`src/rtl/fractal_dispatcher.sv`:
```
// Raster-order pixel scheduler for the fractal core array: hands start coordinates
// to idle cores in the selected subset and streams finished iteration counts out.

module fractal_dispatch_lane #(
  parameter int DATA_WIDTH = 32,
  parameter int ADDR_WIDTH = 22
) (
  input  logic                  clk,
  input  logic                  rst,
  input  logic                  start,
  input  logic                  load,
  input  logic                  done,
  input  logic [DATA_WIDTH-1:0] x_in,
  input  logic [DATA_WIDTH-1:0] y_in,
  input  logic [ADDR_WIDTH-1:0] addr_in,
  output logic                  busy,
  output logic                  pending,
  output logic [ADDR_WIDTH-1:0] addr,
  output logic [DATA_WIDTH-1:0] x0,
  output logic [DATA_WIDTH-1:0] y0
);
  logic                  fresh;
  logic [DATA_WIDTH-1:0] x_q, y_q;

  always_ff @(posedge clk) begin
    if (rst) begin
      busy    <= 1'b0;
      pending <= 1'b0;
      fresh   <= 1'b0;
      addr    <= '0;
      x_q     <= '0;
      y_q     <= '0;
    end else begin
      fresh <= start;
      if (start) begin
        busy <= 1'b1;
        addr <= addr_in;
        x_q  <= x_in;
        y_q  <= y_in;
      end else if (load) begin
        busy <= 1'b0;
      end
      // fresh hides the previous pixel's done level still held by the core
      pending <= (pending | (done & busy & ~fresh)) & ~load & ~start;
    end
  end

  assign x0 = start ? x_in : x_q;
  assign y0 = start ? y_in : y_q;
endmodule

module fractal_dispatcher #(
  parameter int INTEGER_BITS      = 8,
  parameter int FRACTIONAL_BITS   = 24,
  parameter int MAX_ITER_WIDTH    = 16,
  parameter int MANDEL_CORE_COUNT = 8,
  parameter int JULIA_CORE_COUNT  = 8,
  parameter int DIM_WIDTH         = 11,
  parameter int ADDR_WIDTH        = 22,
  localparam int DATA_WIDTH = INTEGER_BITS + FRACTIONAL_BITS,
  localparam int CORE_COUNT = MANDEL_CORE_COUNT + JULIA_CORE_COUNT
) (
  input  logic                                 clk_i,
  input  logic                                 rst_i,
  input  logic                                 frame_start_i,
  input  logic                                 mode_i,
  input  logic [DIM_WIDTH-1:0]                 width_i,
  input  logic [DIM_WIDTH-1:0]                 height_i,
  input  logic [DATA_WIDTH-1:0]                x_start_i,
  input  logic [DATA_WIDTH-1:0]                y_start_i,
  input  logic [DATA_WIDTH-1:0]                step_i,
  output logic [CORE_COUNT-1:0]                start_o,
  output logic [DATA_WIDTH*CORE_COUNT-1:0]     x0_o,
  output logic [DATA_WIDTH*CORE_COUNT-1:0]     y0_o,
  input  logic [MAX_ITER_WIDTH*CORE_COUNT-1:0] iter_i,
  input  logic [CORE_COUNT-1:0]                done_i,
  output logic                                 res_valid_o,
  input  logic                                 res_ready_i,
  output logic [ADDR_WIDTH-1:0]                res_addr_o,
  output logic [MAX_ITER_WIDTH-1:0]            res_iter_o,
  output logic                                 busy_o,
  output logic                                 frame_done_o
);
  localparam int IDX_W = (CORE_COUNT > 1) ? $clog2(CORE_COUNT) : 1;
  localparam logic [DIM_WIDTH-1:0]  DIM_ONE  = 1;
  localparam logic [ADDR_WIDTH-1:0] ADDR_ONE = 1;

  typedef enum logic [1:0] {IDLE, DISPATCH, DRAIN, DONE} state_t;
  state_t state, state_nxt;

  logic                  mode_q;
  logic [DIM_WIDTH-1:0]  width_q, height_q, col, row;
  logic [DATA_WIDTH-1:0] x_start_q, step_q, x_cur, y_cur;
  logic [ADDR_WIDTH-1:0] pix_addr;
  logic                  res_valid;
  logic [ADDR_WIDTH-1:0] res_addr;
  logic [MAX_ITER_WIDTH-1:0] res_iter;

  logic [CORE_COUNT-1:0] elig, busy_vec, pend_vec, start_vec, load_vec;
  logic [CORE_COUNT-1:0][ADDR_WIDTH-1:0]     lane_addr;
  logic [CORE_COUNT-1:0][MAX_ITER_WIDTH-1:0] iter_arr;
  logic [IDX_W-1:0] target, sel;
  logic             found, pend_any, dispatch, load_en, last_pix;

  assign iter_arr = iter_i;

  // lowest-index idle eligible core takes the next pixel
  always_comb begin
    found  = 1'b0;
    target = '0;
    for (int k = 0; k < CORE_COUNT; k++) begin
      if (!found && elig[k] && !busy_vec[k]) begin
        found  = 1'b1;
        target = IDX_W'(k);
      end
    end
  end

  always_comb begin
    pend_any = 1'b0;
    sel      = '0;
    for (int k = 0; k < CORE_COUNT; k++) begin
      if (!pend_any && pend_vec[k]) begin
        pend_any = 1'b1;
        sel      = IDX_W'(k);
      end
    end
  end

  assign dispatch = (state == DISPATCH) && found;
  assign load_en  = pend_any && (!res_valid || res_ready_i);
  assign last_pix = (col == width_q - DIM_ONE) && (row == height_q - DIM_ONE);

  genvar g;
  generate
    for (g = 0; g < CORE_COUNT; g++) begin : g_lane
      assign elig[g]      = (g < MANDEL_CORE_COUNT) ? ~mode_q : mode_q;
      assign start_vec[g] = dispatch && (target == IDX_W'(g));
      assign load_vec[g]  = load_en && (sel == IDX_W'(g));

      fractal_dispatch_lane #(
        .DATA_WIDTH (DATA_WIDTH),
        .ADDR_WIDTH (ADDR_WIDTH)
      ) u_lane (
        .clk     (clk_i),
        .rst     (rst_i),
        .start   (start_vec[g]),
        .load    (load_vec[g]),
        .done    (done_i[g]),
        .x_in    (x_cur),
        .y_in    (y_cur),
        .addr_in (pix_addr),
        .busy    (busy_vec[g]),
        .pending (pend_vec[g]),
        .addr    (lane_addr[g]),
        .x0      (x0_o[(g+1)*DATA_WIDTH-1 -: DATA_WIDTH]),
        .y0      (y0_o[(g+1)*DATA_WIDTH-1 -: DATA_WIDTH])
      );
    end
  endgenerate

  always_ff @(posedge clk_i) begin
    if (rst_i) state <= IDLE;
    else       state <= state_nxt;
  end

  always_comb begin
    state_nxt = state;
    unique case (state)
      IDLE:     if (frame_start_i)
                  state_nxt = (width_i == '0 || height_i == '0) ? DONE : DISPATCH;
      DISPATCH: if (dispatch && last_pix) state_nxt = DRAIN;
      DRAIN:    if (busy_vec == '0 && pend_vec == '0 && !res_valid) state_nxt = DONE;
      DONE:     state_nxt = IDLE;
      default:  state_nxt = IDLE;
    endcase
  end

  always_ff @(posedge clk_i) begin
    if (rst_i) begin
      mode_q    <= 1'b0;
      width_q   <= '0;
      height_q  <= '0;
      x_start_q <= '0;
      step_q    <= '0;
      col       <= '0;
      row       <= '0;
      x_cur     <= '0;
      y_cur     <= '0;
      pix_addr  <= '0;
      res_valid <= 1'b0;
      res_addr  <= '0;
      res_iter  <= '0;
    end else begin
      if (state == IDLE && frame_start_i) begin
        mode_q    <= mode_i;
        width_q   <= width_i;
        height_q  <= height_i;
        x_start_q <= x_start_i;
        step_q    <= step_i;
        col       <= '0;
        row       <= '0;
        x_cur     <= x_start_i;
        y_cur     <= y_start_i;
        pix_addr  <= '0;
      end else if (dispatch) begin
        pix_addr <= pix_addr + ADDR_ONE;
        if (col == width_q - DIM_ONE) begin
          col   <= '0;
          row   <= row + DIM_ONE;
          x_cur <= x_start_q;
          y_cur <= y_cur + step_q;
        end else begin
          col   <= col + DIM_ONE;
          x_cur <= x_cur + step_q;
        end
      end
      if (load_en) begin
        res_valid <= 1'b1;
        res_addr  <= lane_addr[sel];
        res_iter  <= iter_arr[sel];
      end else if (res_ready_i) begin
        res_valid <= 1'b0;
      end
    end
  end

  assign start_o      = start_vec;
  assign res_valid_o  = res_valid;
  assign res_addr_o   = res_addr;
  assign res_iter_o   = res_iter;
  assign busy_o       = (state != IDLE);
  assign frame_done_o = (state == DONE);
endmodule

```
`config.mk`:
```
export PLATFORM = ihp-sg13g2
export DESIGN_NAME = fractal_dispatcher
export DESIGN_NICKNAME = d
export VERILOG_FILES = /design/src/rtl/fractal_dispatcher.sv
export SDC_FILE = /design/constraint.sdc
export NUM_CORES = 2
export LEC_CHECK = 0
export BUFFER_PORTS_ARGS = -buffer_cell sg13g2_buf_2
export CORE_MARGIN = 18
export CORE_UTILIZATION = 35
export DETAILED_ROUTE_END_ITERATION = 6
export GPL_TIMING_DRIVEN = 0
export PLACE_DENSITY = 0.62
export SLEW_MARGIN = 20
export SYNTH_ARGS = -nofsm -noshare
export SYNTH_HDL_FRONTEND = slang
export SYNTH_SLANG_ARGS = --single-unit
```
`constraint.sdc`:
```
create_clock -name clk_i -period 5.4 [get_ports clk_i]
set_clock_uncertainty 0.15 [all_clocks]
set_input_delay 0.81 -clock clk_i [delete_from_list [all_inputs] [get_ports clk_i]]
set_output_delay 0.81 -clock clk_i [all_outputs]
set_load 0.02 [all_outputs]
```
## Word level (Yosys, flattened, before mapping)

Index checks and enable logic that the tools add are counted.

- Register bits: 1660
- Input port bits: 395
- Output and inout bits: 1081
- Logic and storage cells: 594

- $add $sub $neg: 7
- Order comparisons: 1
- Equal/unequal tests: 38
- Muxes and demuxes: 144
- Bitwise gates (word level): 129
- Reductions and logical operators: 165

Operator list:

| operator | number |
|---|---|
| $mux W32 | 38 |
| $mux W4 | 27 |
| $bmux W22 S4 | 1 |
| $logic_and A1 B1 Y1 | 85 |
| $mux W1 | 68 |
| $add A32 B32 Y32 | 2 |
| $and A1 B1 Y1 | 64 |
| $bmux W16 S4 | 1 |
| $eq A4 B4 Y1 const B | 16 |
| $not A1 Y1 | 49 |
| $logic_not A1 Y1 | 47 |
| $reduce_bool A2 Y1 | 20 |
| $eq A4 B3 Y1 const B | 8 |
| $logic_not A16 Y1 | 2 |
| $add A11 B1 Y11 const B | 2 |
| $add A22 B1 Y22 const B | 1 |
| $eq A11 B11 Y1 | 2 |
| $logic_not A11 Y1 | 2 |
| $mux W22 | 1 |
| $sub A11 B1 Y11 const B | 2 |
| $eq A4 B2 Y1 const B | 4 |
| $mux W16 | 1 |
| $or A1 B1 Y1 | 16 |
| $mux W11 | 1 |
| 14 further kinds | 24 |

## Logic depth before layout (Yosys ltp)

- Depth in word-level cells: 67
- Depth in mapped cells: 24
- Gate-level depth less buffers: 14

## Hierarchy

A second synthesis with hierarchy kept.

- Cells, all modules: 7417
- Area, all modules: 152962.0 µm²

By module, submodules not included:

| module | instances | cells each | area an instance (µm²) | sequential area each (µm²) |
|---|---|---|---|---|
| fractal_dispatch_lane | 16 | 313 | 7330.2 | 4360.0 |
| fractal_dispatcher | 1 | 2409 | 35679.2 | 11561.4 |

## Worst setup path before layout

No wires, ideal clock.

- Path kind: reg2reg
- From: register mode_q
- To: register pix_addr[21]
- Setup time: 121 ps
- Arrival time: 2672 ps
- Data required time: 5129 ps
- Slack: 2457 ps
- Cell stages (with the launch flop): 25
- Buffers on the path: 10
- Period minus slack after synthesis: 2943 ps
- Path through: dfrbpq_1 -> buf_8 -> and3_1 -> buf_4 -> nand3_1 -> a22oi_1 -> nor2b_2 -> buf_8 -> and4_2 -> buf_4 -> and4_2 -> buf_8 -> and3_2 -> buf_8 -> and4_1 -> buf_8 -> and3_2 -> buf_8 -> and4_2 -> buf_4 -> and3_1 -> buf_8 -> nand4_1 -> xor2_1 -> nor2_1

- Word-level cells in the longest chain between the ends: 64

Ends and longest elaborated chain:

| what | RTL line | text |
|---|---|---|
| from (decl) | 91 | `logic mode_q;` |
| from (signal assigned) | 196 | `mode_q <= mode_i;` |
| $not A1 Y1 | n/a |  |
| $logic_and A1 B1 Y1 | 112 | `if (!found && elig[k] && !busy_vec[k]) begin` |
| $mux W1 | 112 |  |
| $logic_not A1 Y1 | 112 |  |
| $logic_and A1 B1 Y1 (2 in a row) | 112 |  |
| $mux W1 | 112 |  |
| $logic_not A1 Y1 | 112 |  |
| $logic_and A1 B1 Y1 (2 in a row) | 112 |  |
| [... 44 more ...] | n/a |  |
| $mux W1 | 112 |  |
| $logic_not A1 Y1 | 112 |  |
| $logic_and A1 B1 Y1 (2 in a row) | 112 |  |
| $mux W1 | 112 |  |
| $logic_not A1 Y1 | 112 |  |
| $logic_and A1 B1 Y1 (2 in a row) | 112 |  |
| $mux W1 (*) | 112 |  |
| $logic_and A1 B1 Y1 (*) | 130 | `assign dispatch = (state == DISPATCH) && found;` |
| to (signal assigned) | 207 | `pix_addr <= pix_addr + ADDR_ONE;` |
| to (decl) | 94 | `logic [ADDR_WIDTH-1:0] pix_addr;` |

Every way passes the cells marked *; elsewhere a longest branch is shown, timed or not.
A chain may end at the register's enable or synchronous reset.

## Final worst setup path

- From: register mode_q
- To: output port x0_o[446]

- Word-level cells in the longest chain between the ends: 66
- Elaborated cells between the ends (all ways): 82
- Classes of those cells: eq/ne: 1; mux: 32; bitwise: 1; reduce/logical: 48

Ends and longest elaborated chain:

| what | RTL line | text |
|---|---|---|
| $not A1 Y1 | n/a |  |
| $logic_and A1 B1 Y1 | 112 |  |
| $mux W1 | 112 |  |
| $logic_not A1 Y1 | 112 |  |
| $logic_and A1 B1 Y1 (2 in a row) | 112 |  |
| $mux W1 | 112 |  |
| $logic_not A1 Y1 | 112 |  |
| $logic_and A1 B1 Y1 (2 in a row) | 112 |  |
| [... 46 more ...] | n/a |  |
| $logic_and A1 B1 Y1 (2 in a row) | 112 |  |
| $mux W1 | 112 |  |
| $logic_not A1 Y1 | 112 |  |
| $logic_and A1 B1 Y1 (2 in a row) | 112 |  |
| $mux W4 or $mux W1 (tied branches) | 112 |  |
| $eq A4 B4 Y1 or $logic_and A1 B1 Y1 (tied branches) | 138, 130 |  |
| $logic_and A1 B1 Y1 (*) | 138 | `assign start_vec[g] = dispatch && (target == IDX_W'(g));` |
| $mux W32 (*) | 48 | `assign x0 = start ? x_in : x_q;` |
| to (decl) | 73 | `output logic [DATA_WIDTH*CORE_COUNT-1:0] x0_o,` |

Marks and branches as above.

==> run_results.csv <==
group,metric,value,unit
die,dieArea,474000,um2
logic_synthesis,synth_ff_type,"dfrbpq_1",
cts,cts-root-buf,"buf_16",
sta,setup_slack,0.384,ns
worst_setup_path,critPathMaxFanout,9,
pwr,power.switching,7.02,mW
sta,clock.fmax,199,MHz
detailed_routing,wire_per_inst,50.2,um
cts,clk_latency,0.52,ns
detailed_routing,totalWireLength,613,mm
detailed_routing,drt-pass1-iter-count,5,
cts,path_clk_slew,0.03,ns
sta,drv_fanout,5,
sta,period_share,92.9,%
pwr,p_int,25.5,mW
grt,grt_usage,16.0,%
detailed_routing,dr_total_vias,74900,
sta,finalCriticalPeriod,5.02,ns
worst_setup_path,required,4.44,ns
pwr,combPwrFrac,12.1,%
cts,cts_inserted_buffers,257,
status,violations,"fanout limit",
sta,tightest_slew,0.752,ns
grt,antenna_found_initial,35,
detailed_routing,metal4_length,44.9,mm
logic_synthesis,post-synth-top-area-cell,"dfrbpq_1",
die,tapCellCount,0,
pwr,p_clk_share,35.2,%
cts,cts_sinks,1660,
logic_synthesis,synth_area,149000,um2
worst_setup_path,path_buf_inv,11,
sta,slew_violations,0,
place,dp_cells,11900,
grt,grt_start_max_net_pins,17,
grt,grt_pass1_wl,786,mm
detailed_routing,drtIter0Drc,7256,
cts,cts_setup_buffers,0,
hold_path,hold_class,"flop to flop",
detailed_routing,ant_nets,0,
cts,cts_max_level,5,
logic_synthesis,synthCells,8103,
logic_synthesis,ys_top_cells_by_area,"dfrbpq_1 (55%), mux2_1 (11%), and2_1 (6.6%)",
grt,grt_pass1_vias,72300,
cells_and_area,areaGrowthSynthToFinish,29.0,%
detailed_routing,wl_metal3,294,mm
cells_and_area,drive_gt1_share,16.0,%
pwr,p_per_area,170,nW/um2
place,port_buffers,1474,
cells_and_area,instances_no_fill,12200,
run,maxCapViolations,0,
worst_setup_path,crit_chain,"buf_8 > buf_1 > and3_1 > buf_4 > nand3_1 > a22oi_1 > nor2b_2 > buf_8 > buf_2 > nand4_1 > nand2b_1 > buf_1 > buf_1 > buf_1 > buf_1 > buf_1 > mux2_1 > buf_2",
logic_synthesis,avgSynthCellArea,18.4,um2
cells_and_area,final_nets,12600,
sta,slew-limit-headroom,70.0,%
pwr,swShare,21.6,%
sta,setup_tns,0,ns
logic_synthesis,ys_seq_elements,1660,
sta,finalSetupViolCount,0,
die,die_w,688,um
logic_synthesis,yosysSeqAreaShare,54.6,%
worst_setup_path,cpMaxStageDelayCell,"buf_1",
die,die_h,688,um
cts,cts_max_path_buffers,4,
cells_and_area,fin_util,45.3,%
die,pin_count,1476,
detailed_routing,via_per_inst,6.12,
place,post-place-ws,0.392,ns
pwr,seq_power_share,52.8,%
grt,grt-ovfl-total,0,
sta,rsz0062_at_grt,"no",
worst_setup_path,cpMostUsedCell,"buf_1",
logic_synthesis,synth_top_area_share,54.6,%
sta,hold_viol_final,0,
place,post-dp-hpwl,519,mm
worst_setup_path,max_stage_delay,0.42,ns
status,outcome,"complete, but fails checks",
die,design.core.area,424000,um2
worst_setup_path,end_kind,"output port",
die,start_util,35.1,%
worst_setup_path,critical_path.top_delay_family,"buffers and inverters",
place,gp_congestion,0.632,
cts,cts_tree,"done",
worst_setup_path,worstSetupStartpointType,"flop",
logic_synthesis,yosysWarnings,1,
worst_setup_path,critPathKind,"flop to output port",
worst_setup_path,cp.arrival,4.06,ns
logic_synthesis,yosysUniqueCellTypes,41,
pwr,p_leak,15600,nW
pwr,ir_worst_vdd,0.00824,V
sta,fin_hold_ws,0.142,ns
die,rows,172,
detailed_routing,drc,0,
detailed_routing,wl_metal2,270,mm
==> final cells by class <==
cell class / instances / area, um2
tie cells: 1660 / 12000
inverters: 77 / 421
repair buffers: 2172 / 18600
fillers: 25100 / 232000
diodes: 14 / 76.2
plain buffers: 909 / 8250
multi-input cells: 5456 / 58800
clock buffers: 274 / 12400
clock inverters: 1 / 5.44
flip-flops and latches: 1660 / 81300
==> timing repair <==
action,4_1_cts,5_1_grt
endpoints found under the setup margin,89,437
endpoints found under the hold margin,0,15
resized for setup,6,17
hold buffers,0,15
==> registers in the layout (all words and copies together) (netlist names) <==
name	flops
g_lane.u_lane.x_q	512
g_lane.u_lane.y_q	512
g_lane.u_lane.addr	352
step_q	32
x_cur	32
x_start_q	32
y_cur	32
pix_addr	22
res_addr_o	22
g_lane.u_lane.busy	16
g_lane.u_lane.fresh	16
g_lane.u_lane.pending	16
res_iter_o	16
col	11
height_q	11
row	11
width_q	11
state	2
mode_q	1
res_valid_o	1
==> tightest hold or removal path, cell delays in order, from the launching register on <==
cell      delay, ns
dfrbpq_1       0.17
nand2_1        0.03
a21oi_1        0.05
==> final timing paths <==
| kind | end | slack (ns) | depth (start not counted) | from |
|---|---|---|---|---|
| hold / removal | g_lane[15].u_lane.addr[7] | 0.14 | 2 | g_lane[15].u_lane.addr[7] |
| setup / recovery | x0_o[446] | 0.38 | 18 | mode_q |
| hold reg to reg | g_lane[15].u_lane.addr[7] | 0.14 | 2 | g_lane[15].u_lane.addr[7] |
| setup reg to reg | res_addr_o[3] | 0.87 | 19 | g_lane[0].u_lane.pending |
==> per-layer routing <==
metal	vias up	GRT usage (%)	share of wire [%]
Metal1	34800	-	-
Metal2	36000	34.8	44
Metal3	3818	27.7	48
Metal4	200	1.61	7.3
Metal5	-	0.348	0.75
==> cells in the mapped netlist (27+ instances only) <==
library cell and number:
or2_1 28, nand2_1 1262, o21ai_1 370, xnor2_1 85, buf_4 36, xor2_1 58
nor3_1 103, nor4_1 74, nand2b_1 40, buf_2 83, buf_1 742, a221oi_1 60
mux2_1 935, buf_8 27, nand3_1 86, nor2b_1 38, mux4_1 76, a22oi_1 46
dfrbpq_1 1660, a21oi_1 590, and2_1 1077, inv_1 77, nor2_1 425
==> placed cells by master (no fill, tap or decap), types with 2 or more instances in the layout <==
cell type,n
nor4_1,74
buf_4,38
or4_1,3
a22oi_1,46
a21o_1,21
and4_2,4
mux2_1,935
nand3b_1,9
xor2_1,58
nor2b_1,38
nand2_1,1262
nor3_1,103
antennanp,14
buf_8,28
buf_16,294
tiehi,1660
a221oi_1,60
and4_1,9
a21oi_1,590
inv_1,77
and3_1,13
buf_2,1575
xnor2_1,85
dlygate4sd3_1,15
nor4_2,2
nor2b_2,3
o21ai_1,370
buf_1,1405
dfrbpq_1,1660
and2_1,1077
nor2_1,425
or2_1,28
a21oi_2,2
nand4_1,20
mux4_1,76
nand3_1,86
nand2b_1,40
and3_2,2
or3_1,11
==> power groups by stage <==
stage | Combinational, mW | Clock (mW) | Sequential, mW
after global placement | 3.46 | 0 | 17.3
after floorplan | 1.78 | 0 | 17.3
after detailed placement | 3.85 | 0 | 17.3
final | 3.93 | 11.5 | 17.2
after global routing | 4.19 | 11.8 | 17.2
after CTS | 3.86 | 11.3 | 17.2
==> kinds of logic after synthesis <==
kind of cell | synth area share [%]
compound gates | 6.98
flops | 54.6
xor+xnor | 1.39
other cells | 0.00488
mux | 13.3
simple gates | 17.8
buf+inv | 5.82
==> metrics by stage <==
step / cell area (um2) / power, mW
6_report: 192000 / 32.6
5_1_grt: 192000 / 33.2
4_1_cts: 192000 / 32.4
3_5_place_dp: 179000 / 21.2
3_3_place_gp: 174000 / 20.8
2_1_floorplan: 161000 / 19.1
No activity file was read; power rests on OpenSTA's default activity.
